## src/rtl/piso_pkg.sv

```systemverilog
// Shared types and helpers for the piso_tx serial transmitter.
package piso_pkg;

  typedef enum logic [1:0] {
    ST_IDLE,
    ST_SHIFT,
    ST_PARITY
  } tx_state_t;

  // Bits needed to hold values 0..n inclusive; never less than one bit.
  function automatic int cnt_width(input int n);
    return (n < 1) ? 1 : $clog2(n + 1);
  endfunction

endpackage

```

## src/rtl/piso_bit_timer.sv

```systemverilog
// Bit-period timer: o_tick marks the final clk cycle of each serial bit.
module piso_bit_timer
  import piso_pkg::*;
#(
  parameter int BIT_CYCLES = 1
) (
  input  logic clk,
  input  logic i_clr,
  input  logic i_en,
  output logic o_tick
);

  localparam int CW = cnt_width(BIT_CYCLES);

  logic [CW-1:0] r_cnt;
  logic          w_tc;

  // With BIT_CYCLES=1 the terminal count is zero, so r_cnt stays constant.
  assign w_tc   = (r_cnt == CW'(BIT_CYCLES - 1));
  assign o_tick = i_en && w_tc;

  always_ff @(posedge clk) begin
    if (i_clr) begin
      r_cnt <= '0;
    end else if (i_en) begin
      r_cnt <= w_tc ? '0 : r_cnt + CW'(1);
    end
  end

endmodule

```

## src/rtl/piso_tx.sv

```systemverilog
// Parallel-in/serial-out transmitter with valid/ready load, sframe framing
// and an optional trailing even-parity bit. All outputs are registered.
module piso_tx
  import piso_pkg::*;
#(
  parameter int WIDTH      = 8,
  parameter int BIT_CYCLES = 1,
  parameter int MSB_FIRST  = 1,
  parameter int PARITY_EN  = 0
) (
  input  logic             clk,
  input  logic             rst,
  input  logic [WIDTH-1:0] din,
  input  logic             load_valid,
  output logic             load_ready,
  output logic             sout,
  output logic             sframe,
  output logic             done
);

  // state     | meaning
  // ST_IDLE   | line low, load_ready high, waiting for a word
  // ST_SHIFT  | data bits on sout, one per bit period
  // ST_PARITY | even-parity bit on sout for one bit period

  localparam int BW = cnt_width(WIDTH);

  tx_state_t        r_state, w_state_nxt;
  logic [WIDTH-1:0] r_shreg, w_shifted;
  logic [BW-1:0]    r_bit_cnt;
  logic             r_par;
  logic             r_sout, r_sframe, r_ready, r_done;
  logic             w_sout_nxt, w_sframe_nxt, w_ready_nxt, w_done_nxt;
  logic             w_accept, w_tick, w_last_data, w_frame_end, w_timer_clr;
  logic             w_din_head, w_sh_head;

  assign w_accept    = (r_state == ST_IDLE) && r_ready && load_valid;
  assign w_last_data = (r_state == ST_SHIFT) && w_tick && (r_bit_cnt == BW'(WIDTH - 1));
  assign w_frame_end = (PARITY_EN != 0) ? ((r_state == ST_PARITY) && w_tick) : w_last_data;
  assign w_timer_clr = rst || w_accept || w_frame_end;

  assign w_shifted  = (MSB_FIRST != 0) ? {r_shreg[WIDTH-2:0], 1'b0} : {1'b0, r_shreg[WIDTH-1:1]};
  assign w_din_head = (MSB_FIRST != 0) ? din[WIDTH-1] : din[0];
  assign w_sh_head  = (MSB_FIRST != 0) ? r_shreg[WIDTH-2] : r_shreg[1];

  piso_bit_timer #(.BIT_CYCLES(BIT_CYCLES)) u_timer (
    .clk    (clk),
    .i_clr  (w_timer_clr),
    .i_en   (r_state != ST_IDLE),
    .o_tick (w_tick)
  );

  always_ff @(posedge clk) begin
    if (rst) r_state <= ST_IDLE;
    else     r_state <= w_state_nxt;
  end

  always_comb begin
    w_state_nxt = r_state;
    case (r_state)
      ST_IDLE:   if (w_accept) w_state_nxt = ST_SHIFT;
      ST_SHIFT:  if (w_last_data) w_state_nxt = (PARITY_EN != 0) ? ST_PARITY : ST_IDLE;
      ST_PARITY: if (w_tick) w_state_nxt = ST_IDLE;
      default:   w_state_nxt = ST_IDLE;
    endcase
  end

  // Next values for the registered outputs.
  always_comb begin
    w_sout_nxt   = r_sout;
    w_sframe_nxt = r_sframe;
    w_ready_nxt  = r_ready;
    w_done_nxt   = 1'b0;
    if (w_accept) begin
      w_sout_nxt   = w_din_head;
      w_sframe_nxt = 1'b1;
      w_ready_nxt  = 1'b0;
    end else if (w_frame_end) begin
      w_sout_nxt   = 1'b0;
      w_sframe_nxt = 1'b0;
      w_ready_nxt  = 1'b1;
      w_done_nxt   = 1'b1;
    end else if (w_last_data) begin
      w_sout_nxt   = r_par;
    end else if ((r_state == ST_SHIFT) && w_tick) begin
      w_sout_nxt   = w_sh_head;
    end
  end

  always_ff @(posedge clk) begin
    if (rst) begin
      r_sout   <= 1'b0;
      r_sframe <= 1'b0;
      r_ready  <= 1'b1;
      r_done   <= 1'b0;
    end else begin
      r_sout   <= w_sout_nxt;
      r_sframe <= w_sframe_nxt;
      r_ready  <= w_ready_nxt;
      r_done   <= w_done_nxt;
    end
  end

  always_ff @(posedge clk) begin
    if (rst) begin
      r_shreg   <= '0;
      r_bit_cnt <= '0;
      r_par     <= 1'b0;
    end else if (w_accept) begin
      r_shreg   <= din;
      r_bit_cnt <= '0;
      r_par     <= ^din;
    end else if ((r_state == ST_SHIFT) && w_tick) begin
      r_shreg   <= w_shifted;
      r_bit_cnt <= w_last_data ? '0 : r_bit_cnt + BW'(1);
    end
  end

  assign load_ready = r_ready;
  assign sout       = r_sout;
  assign sframe     = r_sframe;
  assign done       = r_done;

endmodule
```

## config.mk

```make
export PLATFORM = ihp-sg13g2
export DESIGN_NAME = piso_tx
export DESIGN_NICKNAME = d
export VERILOG_FILES = /design/src/rtl/piso_pkg.sv /design/src/rtl/piso_bit_timer.sv /design/src/rtl/piso_tx.sv
export SDC_FILE = /design/constraint.sdc
export NUM_CORES = 1
export LEC_CHECK = 0
export ABC_AREA = 1
export BUFFER_PORTS_ARGS = -buffer_cell sg13g2_buf_2
export CAP_MARGIN = 10
export CORE_AREA = 22 22 85 88
export CTS_CLUSTER_DIAMETER = 60
export CTS_CLUSTER_SIZE = 8
export DETAILED_ROUTE_END_ITERATION = 8
export DIE_AREA = 0 0 107 110
export GPL_TIMING_DRIVEN = 0
export MAX_ROUTING_LAYER = Metal4
export SETUP_SLACK_MARGIN = 0.1
export SLEW_MARGIN = 25
export SYNTH_ARGS = -nofsm -noshare
export SYNTH_HDL_FRONTEND = slang
export SYNTH_HIERARCHICAL = 1
export SYNTH_SLANG_ARGS = --single-unit
export TNS_END_PERCENT = 30
```

## constraint.sdc

```tcl
create_clock -name clk -period 1.3 [get_ports clk]
set_input_delay 0.065 -clock clk [delete_from_list [all_inputs] [get_ports clk]]
set_output_delay 0.065 -clock clk [all_outputs]
set_load 0.01 [all_outputs]
```

==> reports/qor.yml, run 1 <==
maxSlewHeadroom: 0.926
leakage_nw: 152
antenna_found_initial: 0
coreArea_um2: 4040
grt_pass1_vias: 632
final-setup-viol-count: 0
finalClockSkew_ns: 0.00603
timing.final.crit_share: 0.819
hold_viol: 0
syn_area_um2: 1330
holdPathEnd: "r_state[0]"
powerDensity_nw_per_um2: 598
max_cap_violations: 0
cts_tree: "done"
worst_pin_slew_ns: 0.186
cp-start-kind: "flip-flop"
finalCriticalPeriod_ns: 1.06
power.total_uw: 986
numCtsBuffers: 5
path_clk_slew_ns: 0.05
cts-hold-fix-buffers: 1
ant_nets: 0
fin_area_um2: 1650
n_fill_cell: 273
grt_overflow_total: 0
critPathRequiredTime_ns: 1.35
worst_ir_drop_vdd_mv: 9.64
rsz0062_at_grt: "false"
numClockSinks: 16
synth.avg_cell_area_um2: 17.0
drc: 0
drv_fanout: 0
fmax_ghz: 0.939
grt_max_degree: 9
num_vias: 588
layout-drive-gt1-share: 0.250
cts-resized-gates: 0
r2r-end: "r_shreg[3]"
dpl_cell_area_um2: 1590
drt-total-wl_um: 2390
grt_pass1_wl_um: 3820
dp_hpwl_um: 1900
r2r-start: "r_state[0]"
die_y_um: 110
reg2regPathDepth: 7
clock-root-buffer: "buf_2"
die-area_um2: 11800
r2r_slack_ns: 0.24
hold_path.class: "input port to flip-flop"
worstSetupPathType: "flip-flop to flip-flop"
worstSetupEndpointType: "flip-flop"
row_count: 17
syn_inst: 78
outcome: "finished clean"
hp-start: "load_valid"
drv_slew: 0
ys_warn_count: 4
clkLatencyLatePin_ns: 0.19
fp.dieW_um: 107
viasPerCell: 5.07
syn_to_final_growth_pct: 24.0
taps: 0
whs_ns: 0.0662
drtPass1Iterations: 4
routedWlPerCell_um: 20.6
start_util: 0.329
cp_max_fo: 8
multiInputGateArea_um2: 466
final-seq-area_um2: 784
cp.arrival_ns: 1.12
final_nets: 129
place.gp.congestion: 0.605
holdPathStages: 3
io_pins: 15
drt_iter0_drc: 28
cts_setup_buffers: 0
cts_max_level: 2
tns_ns: 0
io_buffers: 14
grt_util_all_layers: 0.0441
cts_buffer_depth: 2
diodes: 0
-- where the power goes --
group | switching [mW] | total (mW) | internal (mW)
Sequential | 0.0118 | 0.709 | 0.697
Clock | 0.108 | 0.185 | 0.0761
Combinational | 0.0516 | 0.0921 | 0.0405
-- how the worst max path moves through the flow --
stage / startpoint / to
finish: r_state[0] / r_shreg[3]
global route: r_state[0] / sout
CTS: r_state[0] / r_shreg[3]
detailed placement: r_state[0] / r_shreg[3]
global placement: r_state[0] / r_shreg[4]
floorplan: r_state[0] / r_bit_cnt[2]
-- worst max-delay path, cell delays in order (launching register included) --
cell      delay, ns
dfrbpq_1       0.22
buf_1          0.10
nand2_2        0.07
inv_2          0.04
buf_1          0.15
nor2_2         0.18
nand2_1        0.08
a21oi_1        0.09
-- through the flow --
stage | std cells | utilization | worst slack [ns]
final | 116 | 0.408 | 0.236
after global routing | 116 | 0.408 | 0.135
after CTS | 116 | 0.408 | 0.236
after detailed placement | 110 | 0.392 | 0.264
after global placement | 107 | 0.387 | 0.423
after floorplan | 93 | - | 0.522
-- cells in the final DEF (no fill, tap or decap), types with 4 or more instances in the layout --
master / n
nand2_2: 4
buf_2: 19
inv_1: 6
a21oi_1: 9
nor2b_1: 4
tiehi: 16
nor2_2: 4
buf_1: 4
a22oi_1: 7
nand2_1: 11
nor2_1: 7
dfrbpq_1: 16
-- registers in the layout, summed over array words and instances, names as in the netlist --
name,count
r_state,1
load_ready,1
done,1
r_bit_cnt,4
sout,1
r_shreg,7
sframe,1
-- routing by layer --
metal | routed length (µm) | vias to the layer above | GRT usage
Metal1 | - | 330 | -
Metal2 | 1240 | 254 | 0.0772
Metal3 | 1130 | 4 | 0.0519
Metal4 | 17 | 0 | 0.000817
Metal5 | 0 | - | -
-- area by class of cell --
class                      count  area share
timing repair buffer          18       0.100
clock buffer                   5      0.0275
multi-input combinational     52       0.283
inverter                       7      0.0242
buffer                         2      0.0187
tie                           16      0.0705
sequential                    16       0.476
No activity file was read; power rests on OpenSTA's default activity.
==> run 2: changes to the inputs <==
- clock period: 1.3 -> 0.9 ns (I/O delays scaled with it)
==> run 2 against run 1 <==
Register-to-register slack worse by 0.22 ns; non-clock buffer count up 12; first-iteration DRC count increased by 3.6%; cell area rose by 12%; critical path depth unchanged; clock-buffer cell count stayed put; sequential share of layout area is 4.8 points lower; setup slack worse by 0.22 ns; routed wire length increased by 11%; maximum frequency is 20% higher; combinational power increased by 93%; critical path type unchanged.
==> reports/qor.yml, run 2 (synthesis gave the netlist of run 1 again) <==
outcome: "finished clean"
numCtsBuffers: 5  # unchanged
crit_start: "r_state[0]"
cp-start-kind: "flip-flop"
crit_buf_inv: 3  # unchanged
drt_iter0_drc: 29  # +3.6%
fmax_ghz: 1.13  # +20%
critPathTopFamily: "simple AND/OR/NAND/NOR gates"
grt_pass1_vias: 662  # +4.7%
grt_util_all_layers: 0.0469  # +0.00286
viasPerCell: 5.08  # +0.18%
largest-register: "r_shreg"
clock-root-buffer: "buf_2"
tns_ns: 0  # unchanged
worst_ir_drop_vdd_mv: 5.00  # -48%
n_fill_cell: 261  # -4.4%
routedWlPerCell_um: 20.8  # +1.0%
final_nets: 141  # +9.3%
finalClockSkew_ns: 0.00627  # +0.000235 ns
worstSetupEndpointType: "flip-flop"
critPathMaxStageDelay_ns: 0.21  # about the same
critPathRequiredTime_ns: 0.97  # -0.38 ns
worst_pin_slew_ns: 0.208  # +0.0220 ns
grt_overflow_total: 0  # unchanged
row_count: 17  # unchanged
crit_chain: "buf_2 > nand2_2 > buf_1 > nor2_2 > inv_2 > o21ai_1 > nor2b_1"
drv_slew: 0  # unchanged
die_y_um: 110  # unchanged
finalCriticalPeriod_ns: 0.886  # -0.178 ns
cp.arrival_ns: 0.95  # -0.17 ns
diodes: 0  # unchanged
hold_viol: 0  # unchanged
drv_fanout: 0  # unchanged
syn_to_final_growth_pct: 38.7
leakage_nw: 144  # -5.3%
placedCellCount: 110  # unchanged
dp_hpwl_um: 1900  # unchanged
wl_metal2_um: 1450  # +17%
wl_metal4_um: 31  # +82%
metal3WireLength_um: 1180  # +4.3%
r2r-start: "r_state[0]"
powerDensity_nw_per_um2: 800  # +34%
drc: 0  # unchanged
numClockSinks: 16  # unchanged
path_clk_slew_ns: 0.05  # about the same
die-area_um2: 11800  # unchanged
drt-total-wl_um: 2670  # +11%
fp.dieW_um: 107  # unchanged
maxSlewHeadroom: 0.917  # -0.00878
io_pins: 15  # unchanged
cts_tree: "done"
worstSetupPathType: "flip-flop to flip-flop"
start_util: 0.329  # unchanged
timing.final.crit_share: 0.985  # +0.166
cts_buffer_depth: 2  # unchanged
mostFrequentLayoutCell: "buf_2"
coreArea_um2: 4040  # unchanged
cp_max_fo: 4  # -4
layout-drive-gt1-share: 0.391  # +0.141
cts_max_level: 2  # unchanged
num_vias: 650  # +11%
grt_pass1_wl_um: 4080  # +6.8%
ant_nets: 0  # unchanged
grt_max_degree: 9  # unchanged
hold_path.class: "input port to flip-flop"
clkLatencyLatePin_ns: 0.18  # about the same
hp-start: "load_valid"
crit_path_top_delay_cell: "dfrbpq_2"
io_buffers: 14  # unchanged
taps: 0  # unchanged
drtPass1Iterations: 4  # unchanged
antenna_found_initial: 0  # unchanged
final_cell_count_no_fill: 128  # +10%
final-setup-viol-count: 0  # unchanged
reg_top3: "r_shreg (7), r_bit_cnt (4)"
largest_register_ffs: 7  # unchanged
place.gp.congestion: 0.605  # unchanged
max_cap_violations: 0  # unchanged
final_cell_mix: "22 x buf_2, 16 x tiehi, 14 x dfrbpq_1"
rsz0062_at_grt: "true"
[run 2: timing repair]
action / in CTS / in global routing
setup buffers: 9 / 3
hold endpoints to repair: 1 / 0
resized for setup: 12 / 10
pin swaps: 11 / 11
endpoints found under the setup margin: 16 / 16
hold buffers: 1 / 0
[run 2: area by class of cell]
| cell class | count | area (µm²) | area share |
|---|---|---|---|
| flip-flops and latches | 16 | 787 | 0.428 |
| multi-input cells | 52 | 521 | 0.283 |
| repair buffers | 30 | 296 | 0.161 |
| tie cells | 16 | 116 | 0.0631 |
| clock buffers | 5 | 45.4 | 0.0246 |
| inverters | 7 | 43.5 | 0.0236 |
| plain buffers | 2 | 32.7 | 0.0177 |
[run 2: power breakdown]
group          internal [mW]  switching, mW
combinational         0.0882         0.0903
clock                  0.110          0.158
sequential              1.01         0.0174
total                   1.21          0.265
[run 2: worst register-to-register path: cells and delay by family (launching register included)]
family | cells | stage delay, ns
compound gates | 1 | 0.11
buf+inv | 3 | 0.22
flops | 1 | 0.21
simple gates | 3 | 0.23
[run 2: path summary, 6_finish.rpt]
check	cells after the start	to	slack (ns)
worst max-delay path	7	r_bit_cnt[3]	0.01
worst max register to register	7	r_bit_cnt[3]	0.01
worst min register to register	1	r_bit_cnt[3]	0.28
worst min-delay path	3	r_state[0]	0.05
[run 2: per-stage QoR]
step | instance area [µm²] | setup WS, ns | util | hold slack (ns) | power [mW]
6_report | 1840 | 0.0137 | 0.456 | 0.0469 | 1.47
2_1_floorplan | 1440 | 0.122 | - | 0.0977 | 1.11
5_1_grt | 1840 | -0.0577 | 0.456 | 0.0511 | 1.53
4_1_cts | 1760 | 0.0105 | 0.436 | 0.0390 | 1.46
3_3_place_gp | 1560 | 0.0227 | 0.387 | 0.238 | 1.16
3_5_place_dp | 1590 | -0.136 | 0.392 | 0.172 | 1.17
[run 2: layer usage]
| layer | track usage | share of wire |
|---|---|---|
| Metal3 | 0.0519 | 0.44 |
| Metal2 | 0.0866 | 0.54 |
| Metal4 | 0.000817 | 0.012 |
| Metal5 | - | 0 |
